<file path="src/rtl/ex_mdu_stage_pkg.sv">
`default_nettype none
// ex_pkg: shared encodings for the execute stage and its iterative mul/div unit.
// Revision: 1.0
package ex_pkg;

  localparam logic [1:0] ALUOP_ADD   = 2'b00;
  localparam logic [1:0] ALUOP_SUB   = 2'b01;
  localparam logic [1:0] ALUOP_RTYPE = 2'b10;
  localparam logic [1:0] ALUOP_ITYPE = 2'b11;

  localparam logic [2:0] F3_ADD  = 3'b000;
  localparam logic [2:0] F3_SLL  = 3'b001;
  localparam logic [2:0] F3_SLT  = 3'b010;
  localparam logic [2:0] F3_SLTU = 3'b011;
  localparam logic [2:0] F3_XOR  = 3'b100;
  localparam logic [2:0] F3_SR   = 3'b101;
  localparam logic [2:0] F3_OR   = 3'b110;
  localparam logic [2:0] F3_AND  = 3'b111;

  localparam logic [2:0] F3_MUL    = 3'b000;
  localparam logic [2:0] F3_MULH   = 3'b001;
  localparam logic [2:0] F3_MULHSU = 3'b010;
  localparam logic [2:0] F3_MULHU  = 3'b011;
  localparam logic [2:0] F3_DIV    = 3'b100;
  localparam logic [2:0] F3_DIVU   = 3'b101;
  localparam logic [2:0] F3_REM    = 3'b110;
  localparam logic [2:0] F3_REMU   = 3'b111;

  localparam logic [6:0] F7_MULDIV = 7'b0000001;

  typedef enum logic [1:0] {
    IDLE = 2'd0,
    BUSY = 2'd1,
    DONE = 2'd2
  } mdu_state_e;

  // A writer forwards only when it writes a non-x0 register matching the source.
  function automatic logic fwd_hit(input logic we, input logic [4:0] rd, input logic [4:0] rs);
    return we && (rd != 5'd0) && (rd == rs);
  endfunction

endpackage
`default_nettype wire

</file>
<file path="src/rtl/ex_mdu_stage_if.sv">
`default_nettype none
// ex_mdu_stage_if: ID/EX inputs, MEM/WB forwarding inputs and EX/MEM outputs.
// Revision: 1.0
interface ex_mdu_stage_if #(
  parameter int XLEN = 32
);
  logic [31:0]     inst_i;
  logic [XLEN-1:0] RDData0_i;
  logic [XLEN-1:0] RDData1_i;
  logic [XLEN-1:0] SignExtended_i;
  logic [4:0]      RSaddr_i;
  logic [4:0]      RTaddr_i;
  logic [4:0]      RegDst_i;
  logic [1:0]      ALUOp_i;
  logic            ALUSrc_i;
  logic            RegWrite_i;
  logic            MemToReg_i;
  logic            MemRead_i;
  logic            MemWrite_i;
  logic            WBRegWrite_i;
  logic [4:0]      WBRd_i;
  logic [XLEN-1:0] WBData_i;
  logic [XLEN-1:0] ALUResult_o;
  logic [XLEN-1:0] MemWData_o;
  logic            Zero_o;
  logic [4:0]      RegDst_o;
  logic            RegWrite_o;
  logic            MemToReg_o;
  logic            MemRead_o;
  logic            MemWrite_o;
  logic            stall_o;

  modport slave (
    input  inst_i, RDData0_i, RDData1_i, SignExtended_i, RSaddr_i, RTaddr_i, RegDst_i,
           ALUOp_i, ALUSrc_i, RegWrite_i, MemToReg_i, MemRead_i, MemWrite_i,
           WBRegWrite_i, WBRd_i, WBData_i,
    output ALUResult_o, MemWData_o, Zero_o, RegDst_o, RegWrite_o, MemToReg_o,
           MemRead_o, MemWrite_o, stall_o
  );

  modport master (
    output inst_i, RDData0_i, RDData1_i, SignExtended_i, RSaddr_i, RTaddr_i, RegDst_i,
           ALUOp_i, ALUSrc_i, RegWrite_i, MemToReg_i, MemRead_i, MemWrite_i,
           WBRegWrite_i, WBRd_i, WBData_i,
    input  ALUResult_o, MemWData_o, Zero_o, RegDst_o, RegWrite_o, MemToReg_o,
           MemRead_o, MemWrite_o, stall_o
  );
endinterface
`default_nettype wire

</file>
<file path="src/rtl/ex_mdu_stage_mdu_iter.sv">
`default_nettype none
// mdu_iter: 32-step shift-add multiplier / restoring divider on operand magnitudes.
// Revision: 1.0
module mdu_iter
  import ex_pkg::*;
(
  input  logic        clk_i,
  input  logic        rst_ni,
  input  logic        start_i,
  input  logic [2:0]  funct3_i,
  input  logic [31:0] a_i,
  input  logic [31:0] b_i,
  output logic        busy_o,
  output logic        done_o,
  output logic [31:0] result_o
);
  mdu_state_e  state_q, state_d;
  logic [4:0]  count_q, count_d;
  logic [31:0] hi_q, hi_d, lo_q, lo_d, md_q, md_d;
  logic [2:0]  f3_q, f3_d;
  logic        a_neg_q, a_neg_d, b_neg_q, b_neg_d;

  logic        a_neg, b_neg;
  logic [32:0] add_sum;
  logic [32:0] div_rs;
  logic [33:0] div_diff;
  logic [63:0] prod_fix;
  logic [31:0] quot_fix, rem_fix;
  logic        unused_diff;

  assign a_neg = a_i[31] && !(funct3_i inside {F3_MULHU, F3_DIVU, F3_REMU});
  assign b_neg = b_i[31] && (funct3_i inside {F3_MUL, F3_MULH, F3_DIV, F3_REM});

  assign add_sum     = {1'b0, hi_q} + {1'b0, md_q};
  assign div_rs      = {hi_q, lo_q[31]};
  assign div_diff    = {1'b0, div_rs} - {2'b00, md_q};
  assign unused_diff = div_diff[32];

  always_comb begin
    state_d = state_q;
    count_d = count_q;
    hi_d    = hi_q;
    lo_d    = lo_q;
    md_d    = md_q;
    f3_d    = f3_q;
    a_neg_d = a_neg_q;
    b_neg_d = b_neg_q;
    case (state_q)
      IDLE: begin
        if (start_i) begin
          state_d = BUSY;
          count_d = 5'd31;
          hi_d    = '0;
          lo_d    = a_neg ? -a_i : a_i;
          md_d    = b_neg ? -b_i : b_i;
          f3_d    = funct3_i;
          a_neg_d = a_neg;
          b_neg_d = b_neg;
        end
      end
      BUSY: begin
        if (f3_q[2]) begin
          // Restoring step: keep the trial difference only when it did not borrow.
          hi_d = div_diff[33] ? div_rs[31:0] : div_diff[31:0];
          lo_d = {lo_q[30:0], ~div_diff[33]};
        end else if (lo_q[0]) begin
          {hi_d, lo_d} = {add_sum, lo_q[31:1]};
        end else begin
          {hi_d, lo_d} = {1'b0, hi_q, lo_q[31:1]};
        end
        if (count_q == 5'd0) begin
          state_d = DONE;
        end else begin
          count_d = count_q - 5'd1;
        end
      end
      DONE:    state_d = IDLE;
      default: state_d = IDLE;
    endcase
  end

  always_ff @(posedge clk_i or negedge rst_ni) begin
    if (!rst_ni) begin
      state_q <= IDLE;
      count_q <= '0;
      hi_q    <= '0;
      lo_q    <= '0;
      md_q    <= '0;
      f3_q    <= '0;
      a_neg_q <= 1'b0;
      b_neg_q <= 1'b0;
    end else begin
      state_q <= state_d;
      count_q <= count_d;
      hi_q    <= hi_d;
      lo_q    <= lo_d;
      md_q    <= md_d;
      f3_q    <= f3_d;
      a_neg_q <= a_neg_d;
      b_neg_q <= b_neg_d;
    end
  end

  // Signed overflow needs no special case: negating 0x80000000 yields itself.
  assign prod_fix = (a_neg_q ^ b_neg_q) ? -{hi_q, lo_q} : {hi_q, lo_q};
  assign quot_fix = (md_q == '0) ? '1 : ((a_neg_q ^ b_neg_q) ? -lo_q : lo_q);
  assign rem_fix  = a_neg_q ? -hi_q : hi_q;

  always_comb begin
    result_o = '0;
    case (f3_q)
      F3_MUL:                         result_o = prod_fix[31:0];
      F3_MULH, F3_MULHSU, F3_MULHU:   result_o = prod_fix[63:32];
      F3_DIV, F3_DIVU:                result_o = quot_fix;
      default:                        result_o = rem_fix;
    endcase
  end

  assign busy_o = (state_q == BUSY);
  assign done_o = (state_q == DONE);
endmodule
`default_nettype wire

</file>
<file path="src/rtl/ex_mdu_stage.sv">
`default_nettype none
// ex_mdu_stage: RV32 execute stage with forwarding, single-cycle ALU and iterative
// RV32M unit, registering results into the EX/MEM boundary. Revision: 1.0
module ex_mdu_stage
  import ex_pkg::*;
#(
  parameter int XLEN = 32
) (
  input  logic          clk_i,
  input  logic          start_i,
  ex_mdu_stage_if.slave bus
);
  logic [XLEN-1:0] op_a, fwd_b, op_b, alu_res, sra_res, mdu_res, ex_res;
  logic [4:0]      shamt;
  logic [2:0]      funct3;
  logic [6:0]      funct7;
  logic            is_mop, mdu_start, mdu_busy, mdu_done, unused_inst;

  logic [XLEN-1:0] ALUResult_q, ALUResult_d, MemWData_q, MemWData_d;
  logic [4:0]      RegDst_q, RegDst_d;
  logic            Zero_q, Zero_d, RegWrite_q, RegWrite_d, MemToReg_q, MemToReg_d;
  logic            MemRead_q, MemRead_d, MemWrite_q, MemWrite_d;

  assign funct3      = bus.inst_i[14:12];
  assign funct7      = bus.inst_i[31:25];
  assign unused_inst = ^{bus.inst_i[24:15], bus.inst_i[11:0]};

  always_comb begin
    op_a = bus.RDData0_i;
    if (fwd_hit(RegWrite_q, RegDst_q, bus.RSaddr_i))              op_a = ALUResult_q;
    else if (fwd_hit(bus.WBRegWrite_i, bus.WBRd_i, bus.RSaddr_i)) op_a = bus.WBData_i;
    fwd_b = bus.RDData1_i;
    if (fwd_hit(RegWrite_q, RegDst_q, bus.RTaddr_i))              fwd_b = ALUResult_q;
    else if (fwd_hit(bus.WBRegWrite_i, bus.WBRd_i, bus.RTaddr_i)) fwd_b = bus.WBData_i;
  end

  assign op_b    = bus.ALUSrc_i ? bus.SignExtended_i : fwd_b;
  assign shamt   = op_b[4:0];
  assign sra_res = $unsigned($signed(op_a) >>> shamt);

  always_comb begin
    alu_res = op_a + op_b;
    case (bus.ALUOp_i)
      ALUOP_ADD: alu_res = op_a + op_b;
      ALUOP_SUB: alu_res = op_a - op_b;
      default: begin
        case (funct3)
          F3_ADD:  alu_res = (bus.ALUOp_i == ALUOP_RTYPE && funct7[5]) ? op_a - op_b : op_a + op_b;
          F3_SLL:  alu_res = op_a << shamt;
          F3_SLT:  alu_res = {{(XLEN-1){1'b0}}, ($signed(op_a) < $signed(op_b))};
          F3_SLTU: alu_res = {{(XLEN-1){1'b0}}, (op_a < op_b)};
          F3_XOR:  alu_res = op_a ^ op_b;
          F3_SR:   alu_res = funct7[5] ? sra_res : (op_a >> shamt);
          F3_OR:   alu_res = op_a | op_b;
          default: alu_res = op_a & op_b;
        endcase
      end
    endcase
  end

  assign is_mop    = (bus.ALUOp_i == ALUOP_RTYPE) && (funct7 == F7_MULDIV);
  assign mdu_start = is_mop && !mdu_busy && !mdu_done;
  // Held low during reset so upstream is released immediately on an abort.
  assign bus.stall_o = start_i && (mdu_start || mdu_busy);

  mdu_iter u_mdu_iter (
    .clk_i    (clk_i),
    .rst_ni   (start_i),
    .start_i  (mdu_start),
    .funct3_i (funct3),
    .a_i      (op_a),
    .b_i      (op_b),
    .busy_o   (mdu_busy),
    .done_o   (mdu_done),
    .result_o (mdu_res)
  );

  assign ex_res = mdu_done ? mdu_res : alu_res;

  always_comb begin
    ALUResult_d = ALUResult_q;
    MemWData_d  = MemWData_q;
    Zero_d      = Zero_q;
    RegDst_d    = '0;
    RegWrite_d  = 1'b0;
    MemToReg_d  = 1'b0;
    MemRead_d   = 1'b0;
    MemWrite_d  = 1'b0;
    if (mdu_done || !(mdu_start || mdu_busy)) begin
      ALUResult_d = ex_res;
      MemWData_d  = fwd_b;
      Zero_d      = (ex_res == '0);
      RegDst_d    = bus.RegDst_i;
      RegWrite_d  = bus.RegWrite_i;
      MemToReg_d  = bus.MemToReg_i;
      MemRead_d   = bus.MemRead_i;
      MemWrite_d  = bus.MemWrite_i;
    end
  end

  always_ff @(posedge clk_i or negedge start_i) begin
    if (!start_i) begin
      ALUResult_q <= '0;
      MemWData_q  <= '0;
      Zero_q      <= 1'b0;
      RegDst_q    <= '0;
      RegWrite_q  <= 1'b0;
      MemToReg_q  <= 1'b0;
      MemRead_q   <= 1'b0;
      MemWrite_q  <= 1'b0;
    end else begin
      ALUResult_q <= ALUResult_d;
      MemWData_q  <= MemWData_d;
      Zero_q      <= Zero_d;
      RegDst_q    <= RegDst_d;
      RegWrite_q  <= RegWrite_d;
      MemToReg_q  <= MemToReg_d;
      MemRead_q   <= MemRead_d;
      MemWrite_q  <= MemWrite_d;
    end
  end

  assign bus.ALUResult_o = ALUResult_q;
  assign bus.MemWData_o  = MemWData_q;
  assign bus.Zero_o      = Zero_q;
  assign bus.RegDst_o    = RegDst_q;
  assign bus.RegWrite_o  = RegWrite_q;
  assign bus.MemToReg_o  = MemToReg_q;
  assign bus.MemRead_o   = MemRead_q;
  assign bus.MemWrite_o  = MemWrite_q;
endmodule
`default_nettype wire

</file>
<file path="src/flat_wrapper.sv">
// flat-port wrapper written by rule: the top's interface ports become plain ports
module ex_mdu_stage_flat import ex_pkg::*;
#(
  parameter int XLEN = 32
)
  (clk_i, start_i, bus_inst_i, bus_RDData0_i, bus_RDData1_i, bus_SignExtended_i, bus_RSaddr_i, bus_RTaddr_i, bus_RegDst_i, bus_ALUOp_i, bus_ALUSrc_i, bus_RegWrite_i, bus_MemToReg_i, bus_MemRead_i, bus_MemWrite_i, bus_WBRegWrite_i, bus_WBRd_i, bus_WBData_i, bus_ALUResult_o, bus_MemWData_o, bus_Zero_o, bus_RegDst_o, bus_RegWrite_o, bus_MemToReg_o, bus_MemRead_o, bus_MemWrite_o, bus_stall_o);
  ex_mdu_stage_if #(.XLEN(XLEN)) bus_i ();
  input  logic clk_i;
  input  logic start_i;
  input wire logic [$bits(bus_i.inst_i)-1:0] bus_inst_i;
  input wire logic [$bits(bus_i.RDData0_i)-1:0] bus_RDData0_i;
  input wire logic [$bits(bus_i.RDData1_i)-1:0] bus_RDData1_i;
  input wire logic [$bits(bus_i.SignExtended_i)-1:0] bus_SignExtended_i;
  input wire logic [$bits(bus_i.RSaddr_i)-1:0] bus_RSaddr_i;
  input wire logic [$bits(bus_i.RTaddr_i)-1:0] bus_RTaddr_i;
  input wire logic [$bits(bus_i.RegDst_i)-1:0] bus_RegDst_i;
  input wire logic [$bits(bus_i.ALUOp_i)-1:0] bus_ALUOp_i;
  input wire logic [$bits(bus_i.ALUSrc_i)-1:0] bus_ALUSrc_i;
  input wire logic [$bits(bus_i.RegWrite_i)-1:0] bus_RegWrite_i;
  input wire logic [$bits(bus_i.MemToReg_i)-1:0] bus_MemToReg_i;
  input wire logic [$bits(bus_i.MemRead_i)-1:0] bus_MemRead_i;
  input wire logic [$bits(bus_i.MemWrite_i)-1:0] bus_MemWrite_i;
  input wire logic [$bits(bus_i.WBRegWrite_i)-1:0] bus_WBRegWrite_i;
  input wire logic [$bits(bus_i.WBRd_i)-1:0] bus_WBRd_i;
  input wire logic [$bits(bus_i.WBData_i)-1:0] bus_WBData_i;
  output wire logic [$bits(bus_i.ALUResult_o)-1:0] bus_ALUResult_o;
  output wire logic [$bits(bus_i.MemWData_o)-1:0] bus_MemWData_o;
  output wire logic [$bits(bus_i.Zero_o)-1:0] bus_Zero_o;
  output wire logic [$bits(bus_i.RegDst_o)-1:0] bus_RegDst_o;
  output wire logic [$bits(bus_i.RegWrite_o)-1:0] bus_RegWrite_o;
  output wire logic [$bits(bus_i.MemToReg_o)-1:0] bus_MemToReg_o;
  output wire logic [$bits(bus_i.MemRead_o)-1:0] bus_MemRead_o;
  output wire logic [$bits(bus_i.MemWrite_o)-1:0] bus_MemWrite_o;
  output wire logic [$bits(bus_i.stall_o)-1:0] bus_stall_o;
  assign bus_i.inst_i = bus_inst_i;
  assign bus_i.RDData0_i = bus_RDData0_i;
  assign bus_i.RDData1_i = bus_RDData1_i;
  assign bus_i.SignExtended_i = bus_SignExtended_i;
  assign bus_i.RSaddr_i = bus_RSaddr_i;
  assign bus_i.RTaddr_i = bus_RTaddr_i;
  assign bus_i.RegDst_i = bus_RegDst_i;
  assign bus_i.ALUOp_i = bus_ALUOp_i;
  assign bus_i.ALUSrc_i = bus_ALUSrc_i;
  assign bus_i.RegWrite_i = bus_RegWrite_i;
  assign bus_i.MemToReg_i = bus_MemToReg_i;
  assign bus_i.MemRead_i = bus_MemRead_i;
  assign bus_i.MemWrite_i = bus_MemWrite_i;
  assign bus_i.WBRegWrite_i = bus_WBRegWrite_i;
  assign bus_i.WBRd_i = bus_WBRd_i;
  assign bus_i.WBData_i = bus_WBData_i;
  assign bus_ALUResult_o = bus_i.ALUResult_o;
  assign bus_MemWData_o = bus_i.MemWData_o;
  assign bus_Zero_o = bus_i.Zero_o;
  assign bus_RegDst_o = bus_i.RegDst_o;
  assign bus_RegWrite_o = bus_i.RegWrite_o;
  assign bus_MemToReg_o = bus_i.MemToReg_o;
  assign bus_MemRead_o = bus_i.MemRead_o;
  assign bus_MemWrite_o = bus_i.MemWrite_o;
  assign bus_stall_o = bus_i.stall_o;
  ex_mdu_stage #(.XLEN(XLEN)) u_core (.clk_i(clk_i), .start_i(start_i), .bus(bus_i));
endmodule
</file>
<file path="config.mk">
export PLATFORM = ihp-sg13g2
export DESIGN_NAME = ex_mdu_stage_flat
export DESIGN_NICKNAME = d
export VERILOG_FILES = /design/src/rtl/ex_mdu_stage_pkg.sv /design/src/rtl/ex_mdu_stage_if.sv /design/src/rtl/ex_mdu_stage_mdu_iter.sv /design/src/rtl/ex_mdu_stage.sv /design/src/flat_wrapper.sv
export SDC_FILE = /design/constraint.sdc
export NUM_CORES = 2
export LEC_CHECK = 0
export ABC_AREA = 1
export BUFFER_PORTS_ARGS = -buffer_cell sg13g2_buf_2
export CAP_MARGIN = 25
export CELL_PAD_IN_SITES_DETAIL_PLACEMENT = 0
export CELL_PAD_IN_SITES_GLOBAL_PLACEMENT = 1
export CORE_MARGIN = 24
export CORE_UTILIZATION = 49
export DETAILED_ROUTE_END_ITERATION = 10
export GPL_ROUTABILITY_DRIVEN = 0
export PLACE_DENSITY_LB_ADDON = 0.2
export SLEW_MARGIN = 40
export SYNTH_ARGS = -nofsm -noshare
export SYNTH_HDL_FRONTEND = slang
export SYNTH_HIERARCHICAL = 1
export SYNTH_SLANG_ARGS = --single-unit
export TNS_END_PERCENT = 1
</file>
<file path="constraint.sdc">
create_clock -name clk_i -period 7.9 [get_ports clk_i]
set_input_delay 1.58 -clock clk_i [delete_from_list [all_inputs] [get_ports clk_i]]
set_output_delay 1.58 -clock clk_i [all_outputs]
set_load 0.01 [all_outputs]
</file>
# After elaboration in Yosys (flattened, before gate mapping)
# Index checks and enable logic that the tools add are counted.
# op_classes
order_cmp	2
reduce_logical	37
n_mux	37
shift	3
n_bitwise	5
n_eq_ne	24
addsub	10
# op_table
op	count
$mux W32	20
$pmux W32 S7	1
$pmux W32 S2	3
$neg A32 Y32	4
$pmux W32 S3	1
$logic_not A32 Y1	2
$lt A32 B32 Y1	2
$mux W64	1
$neg A64 Y64	1
$sub A33 B32 Y34	1
$add A32 B32 Y33	1
$add A32 B32 Y32	1
$and A32 B32 Y32	1
$or A32 B32 Y32	1
$shl A32 B5 Y32	1
$shr A32 B5 Y32	1
$sshr A32 B5 Y32	1
$sub A32 B32 Y32	1
$xor A32 B32 Y32	1
$eq A5 B5 Y1	4
$eq A3 B3 Y1 const B	6
$mux W5	3
$logic_and A1 B1 Y1	13
$eq A3 B2 Y1 const B	4
other kinds (26)	43
# totals
elab_cells	134
register_bits	182
input_bits	190

# Depth between registers and ports, before layout
# depth
ltp_word	12
mapped_depth	72
mapped_depth_nobuf	70

# By module
# The synthesis kept the hierarchy.
# by_module_without_submodules
mod	seq_area_each_um2	area_per_inst_um2	cells_each	instances
ex_mdu_stage	3625.2	23736.9	2390	1
mdu_iter	5290.8	21596.2	2030	1

# Worst setup path after synthesis
# Ideal clock, no wire load.
# synth_path
kind	input port to flip-flop
start	input bus_WBRd_i[0]
end	register u_core.u_mdu_iter.md_q[31]
path_buffers	7
required_time_ps	7770
t_arrival_ps	5711
setup_time_ps	130
stages	48
path_slack_ps	2059
cell_sequence	xor2_1 -> nor2_1 -> nor2b_2 -> nand2_2 -> nand2_1 -> nand3_1 -> nand3_1 -> nand2_2 -> buf_2 -> buf_2 -> buf_2 -> buf_2 -> buf_1 -> buf_1 -> buf_1 -> or2_1 -> nor2_1 -> inv_1 -> (+12 left out) -> nor2_1 -> inv_1 -> nor2_1 -> inv_1 -> nor2_1 -> nand3b_1 -> nor2_1 -> inv_1 -> nor2_1 -> nand2_1 -> or2_1 -> nor2_1 -> nand2b_1 -> nor3_1 -> nand3b_1 -> o21ai_1 -> nand3_1 -> o21ai_1
# synth_between
elab_chain_cells	8
word_cells_on_any_way	10
cone_classes	add/sub (1); eq/ne (1); mux (4); reduce/logical (4)
# synth_rtl
item	line_no	text
from (decl)	flat_wrapper.sv:24	input wire logic [$bits(bus_i.WBRd_i)-1:0] bus_WBRd_i;
$reduce_bool A5 Y1	ex_mdu_stage_pkg.sv:39	return we && (rd != 5'd0) && (rd == rs);
$logic_and A1 B1 Y1	ex_mdu_stage_pkg.sv:39	
$logic_and A1 B1 Y1 *	ex_mdu_stage_pkg.sv:39	
$mux W32 *	ex_mdu_stage.sv:34	else if (fwd_hit(bus.WBRegWrite_i, bus.WBRd_i, bus.RTaddr_i)) fwd_b = bus.WBData_i;
$mux W32 *	ex_mdu_stage.sv:33	if (fwd_hit(RegWrite_q, RegDst_q, bus.RTaddr_i)) fwd_b = ALUResult_q;
$mux W32 *	ex_mdu_stage.sv:37	assign op_b = bus.ALUSrc_i ? bus.SignExtended_i : fwd_b;
net u_core.op_b[3]	ex_mdu_stage.sv:13	logic [XLEN-1:0] op_a, fwd_b, op_b, alu_res, sra_res, mdu_res, ex_res;
$neg A32 Y32 *	ex_mdu_stage_mdu_iter.sv:55	md_d = b_neg ? -b_i : b_i;
$mux W32 *	ex_mdu_stage_mdu_iter.sv:55	
to (signal assigned)	ex_mdu_stage_mdu_iter.sv:97	md_q <= md_d;
to (decl)	ex_mdu_stage_mdu_iter.sv:19	logic [31:0] hi_q, hi_d, lo_q, lo_d, md_q, md_d;
# The timed path passes the listed nets; every way through them passes the cells marked *.
# A chain may end at the register's enable or synchronous reset.

# Final worst setup path
# layout_path
start	input bus_RTaddr_i[1]
end	register u_core.u_mdu_iter.md_q[31]
# layout_between
elab_chain_cells	7
word_cells_on_any_way	10
cone_classes	add/sub (1); eq/ne (2); mux (4); reduce/logical (3)
# layout_rtl
item	line_no	text
from (decl)	flat_wrapper.sv:15	input wire logic [$bits(bus_i.RTaddr_i)-1:0] bus_RTaddr_i;
$eq A5 B5 Y1	ex_mdu_stage_pkg.sv:39	
$logic_and A1 B1 Y1	ex_mdu_stage_pkg.sv:39	
$mux W32	ex_mdu_stage.sv:34	
$mux W32 *	ex_mdu_stage.sv:33	
$mux W32 *	ex_mdu_stage.sv:37	
$neg A32 Y32 / $logic_and A1 B1 Y1 (equally long branches)	ex_mdu_stage_mdu_iter.sv:55, ex_mdu_stage_mdu_iter.sv:32	
$mux W32 *	ex_mdu_stage_mdu_iter.sv:55	
# Mark *: on every way between the ends. The rest lies on a longest branch, timed or not.

==> out/summary.json <==
{
  "clocking": {
    "postCtsSetupRepairBufs": 0,
    "clk_pin_slew_worst_paths_ps": 20,
    "clkSinkCount": 182,
    "worst_skew_pair.late_latency_ps": 320,
    "ctsResizeCount": 0,
    "number_of_hold_buffers_added_after_cts": 0,
    "tritoncts_clock_tree": "built",
    "tritoncts.num_buffers": 49,
    "clockBufferDepth": 3,
    "cts.htree.levels": 5,
    "cts-root-buf": "buf_16"
  },
  "timing": {
    "clock_skew_ps": 15.2,
    "max_freq_ghz": 0.160,
    "timing.final.max_slew_violations": 0,
    "pin_slew_with_the_least_headroom_to_its_limit_ps": 678,
    "fin_setup_tns_ps": 0,
    "report.final.hold_viol_count": 0,
    "fanout_violations": 1,
    "final.period_utilization_pct": 79.3,
    "worst_slew_margin_rel_pct": 73.0,
    "finalWorstPathRequiredPeriod_ps": 6270,
    "rsz0062_at_grt": "false",
    "hold-worst-slack_ps": 294,
    "final-setup-viol-count": 0
  },
  "routing": {
    "totalWireLength_um": 145000,
    "vias_per_cell": 6.49,
    "avgRoutedWirePerCell_um": 30.9,
    "drc": 0,
    "detail-route-antenna-nets": 0,
    "dr.first_iter.drc_count": 2349,
    "number_of_search_and_repair_iterations_in_the_first_detailed_routing_pass": 5,
    "routed-via-count": 30500
  },
  "synth": {
    "synthesis.nets": 4610,
    "synth_most_common_cell": "nand2_1",
    "synth_top_cells_by_count": "957 x nand2_1, 471 x nor2_1, 448 x a21oi_1",
    "yosys.area.top_type_share_pct": 19.7,
    "synth_sequential_area_ratio_pct": 19.7,
    "postSynthCellCount": 4420,
    "post_synth_main_area_contributors": "dfrbpq_1 20%, nand2_1 15%, a21oi_1 9.0%, nor2_1 7.5%, o21ai_1 7.3%",
    "ys_types": 37,
    "yosys_register_bits": 182,
    "postSynth.topFlopCell": "dfrbpq_1",
    "syn_area_per_cell_um2": 10.3,
    "yosysWarningCount": 5,
    "synth_area_um2": 45300,
    "netlist.top_cell.by_area": "dfrbpq_1"
  },
  "grt": {
    "globalRouteOverflowTotal": 0,
    "grt_antenna_before_repair": 0,
    "grt_start_max_net_pins": 17,
    "track_usage_pct": 15.0,
    "first_global_vias": 28600,
    "grt_pass1_wl_um": 210000
  },
  "pwr": {
    "power_frac_comb_pct": 42.9,
    "ir_drop_v": 0.0100,
    "p_int_mw": 3.22,
    "leakage_nw": 2760,
    "swShare_pct": 39.3,
    "total_switching_power_mw": 2.09,
    "power-per-cell-area_nw_per_um2": 108,
    "pwr-share-seq_pct": 32.4,
    "clock_power_share_pct": 24.7,
    "post-layout-total-power_mw": 5.32
  },
  "die": {
    "floorplan.tapcells": 0,
    "initial_core_util_pct": 50.0,
    "die_area_um2": 124000,
    "core_area_um2": 90700,
    "die_span_y_um": 352,
    "io_pins": 265,
    "num_rows": 79,
    "fp.dieW_um": 352
  },
  "critical_path": {
    "path_common_cell": "nor2_1",
    "path_buf_inv": 11,
    "worstSetupPathType": "in -> reg",
    "data_required_critical_path_ps": 8080,
    "critPathCaptureType": "register",
    "cpLargestDelayFamily": "simple AND/OR/NAND/NOR gates",
    "cp_slowest_cell": "nand2_1",
    "timing.critical_path.from_type": "input port",
    "crit_fanout": 8,
    "cp_slowest_stage_delay_ps": 230,
    "crit_arrival_ps": 6450
  },
  "run_status": {
    "violated_checks": "fanout limit",
    "outcome": "complete, but fails checks"
  },
  "placed_design": {
    "port_buffers": 242,
    "dp_hpwl_um": 123000,
    "post_dp_cell_area_um2": 46800
  },
  "cells_and_area": {
    "finish.net_count": 4882,
    "area_delta_synth_final_pct": 8.35,
    "layout.core_utilization_pct": 54.1,
    "drive_gt1_share_pct": 9.06,
    "final_area_um2": 49100,
    "antenna_cells": 0
  },
  "run": {
    "drv_cap": 0
  },
  "worst_hold_path": {
    "worst_hold_path_type": "reg -> reg"
  }
}
sequential cells by signal (all words and copies together) (netlist names), 2 cells and up:
signal	count
u_core/u_mdu_iter/hi_q	32
u_core/u_mdu_iter/lo_q	32
u_core/bus.RegDst_o	5
u_core/u_mdu_iter/f3_q	3
u_core/bus.ALUResult_o	32
u_core/u_mdu_iter/state_q	2
u_core/bus.MemWData_o	32
u_core/u_mdu_iter/count_q	5
u_core/u_mdu_iter/md_q	32
power groups by stage:
stage | clock [mW] | combinational, mW | sequential, mW
6_report | 1.31 | 2.28 | 1.73
5_1_grt | 1.35 | 2.51 | 1.75
4_1_cts | 1.31 | 2.23 | 1.72
3_5_place_dp | 0 | 2.22 | 1.73
3_3_place_gp | 0 | 2.20 | 1.73
2_1_floorplan | 0 | 1.68 | 1.61
placed cells by master (no fill, tap or decap), types with 134 or more instances in the layout:
cell      count
inv_1       443
o21ai_1     363
dfrbpq_1    182
nor2_1      471
nand3_1     316
buf_2       242
a21oi_1     448
a22oi_1     134
nand2_1     957
buf_1       328
metal layers:
layer	track usage, %	vias to the layer above	routed length (um)
Metal5	0.102	-	556
Metal1	-	15100	-
Metal4	1.25	48	12400
Metal3	25.0	1405	67000
Metal2	34.5	14000	65400
path summary, 6_finish.rpt:
kind                                                   end  slack [ps]  cells past startpoint                 startpoint
worst max-delay path            u_core/u_mdu_iter/md_q[31]        1630                     45            bus_RTaddr_i[1]
worst min-delay path              u_core/bus.MemWData_o[4]         290                      2   u_core/bus.MemWData_o[4]
worst max register to register           u_core/bus.Zero_o        1770                     70  u_core/u_mdu_iter/lo_q[0]
worst min register to register    u_core/bus.MemWData_o[4]         290                      2   u_core/bus.MemWData_o[4]
max in group asynchronous       u_core/u_mdu_iter/hi_q[30]        4870                      7                    start_i
min in group asynchronous           u_core/bus.RegDst_o[4]        1470                      1                    start_i
metrics by stage:
stage / std cells / setup slack, ps
2_1_floorplan: 4420 / 2060
3_3_place_gp: 4641 / 1410
3_5_place_dp: 4641 / 1330
4_1_cts: 4700 / 1680
5_1_grt: 4700 / 1040
6_report: 4700 / 1630
layout make-up:
class                           count  area (um2)
Clock buffer                       49        2220
Inverter                          458        2560
Clock inverter                     10        54.4
Fill cell                        5808       41600
Timing Repair Buffer              570        4580
Sequential cell                   182        8920
Multi-Input combinational cell   3431       30800
worst register-to-register path: cells and delay by family (launching register included):
family / cells / stage delay, ps
AND/OR/NAND/NOR: 52 / 4540
AO/OA/AOI/OAI: 2 / 230
XOR/XNOR: 1 / 90
buffers and inverters: 15 / 800
flip-flops: 1 / 340
cells by family (layout without fill, tap and decap cells):
logic type,after synthesis,count (layout),synth area share (%)
xor gates and xnor gates,165,165,5.28
muxes,42,42,1.68
DFF,182,182,19.7
and+or+nand+nor,2230,2230,40.0
buffers and inverters,807,1087,12.4
AOI/OAI and AO/OA,994,994,20.9
No activity file was read; power rests on OpenSTA's default activity.
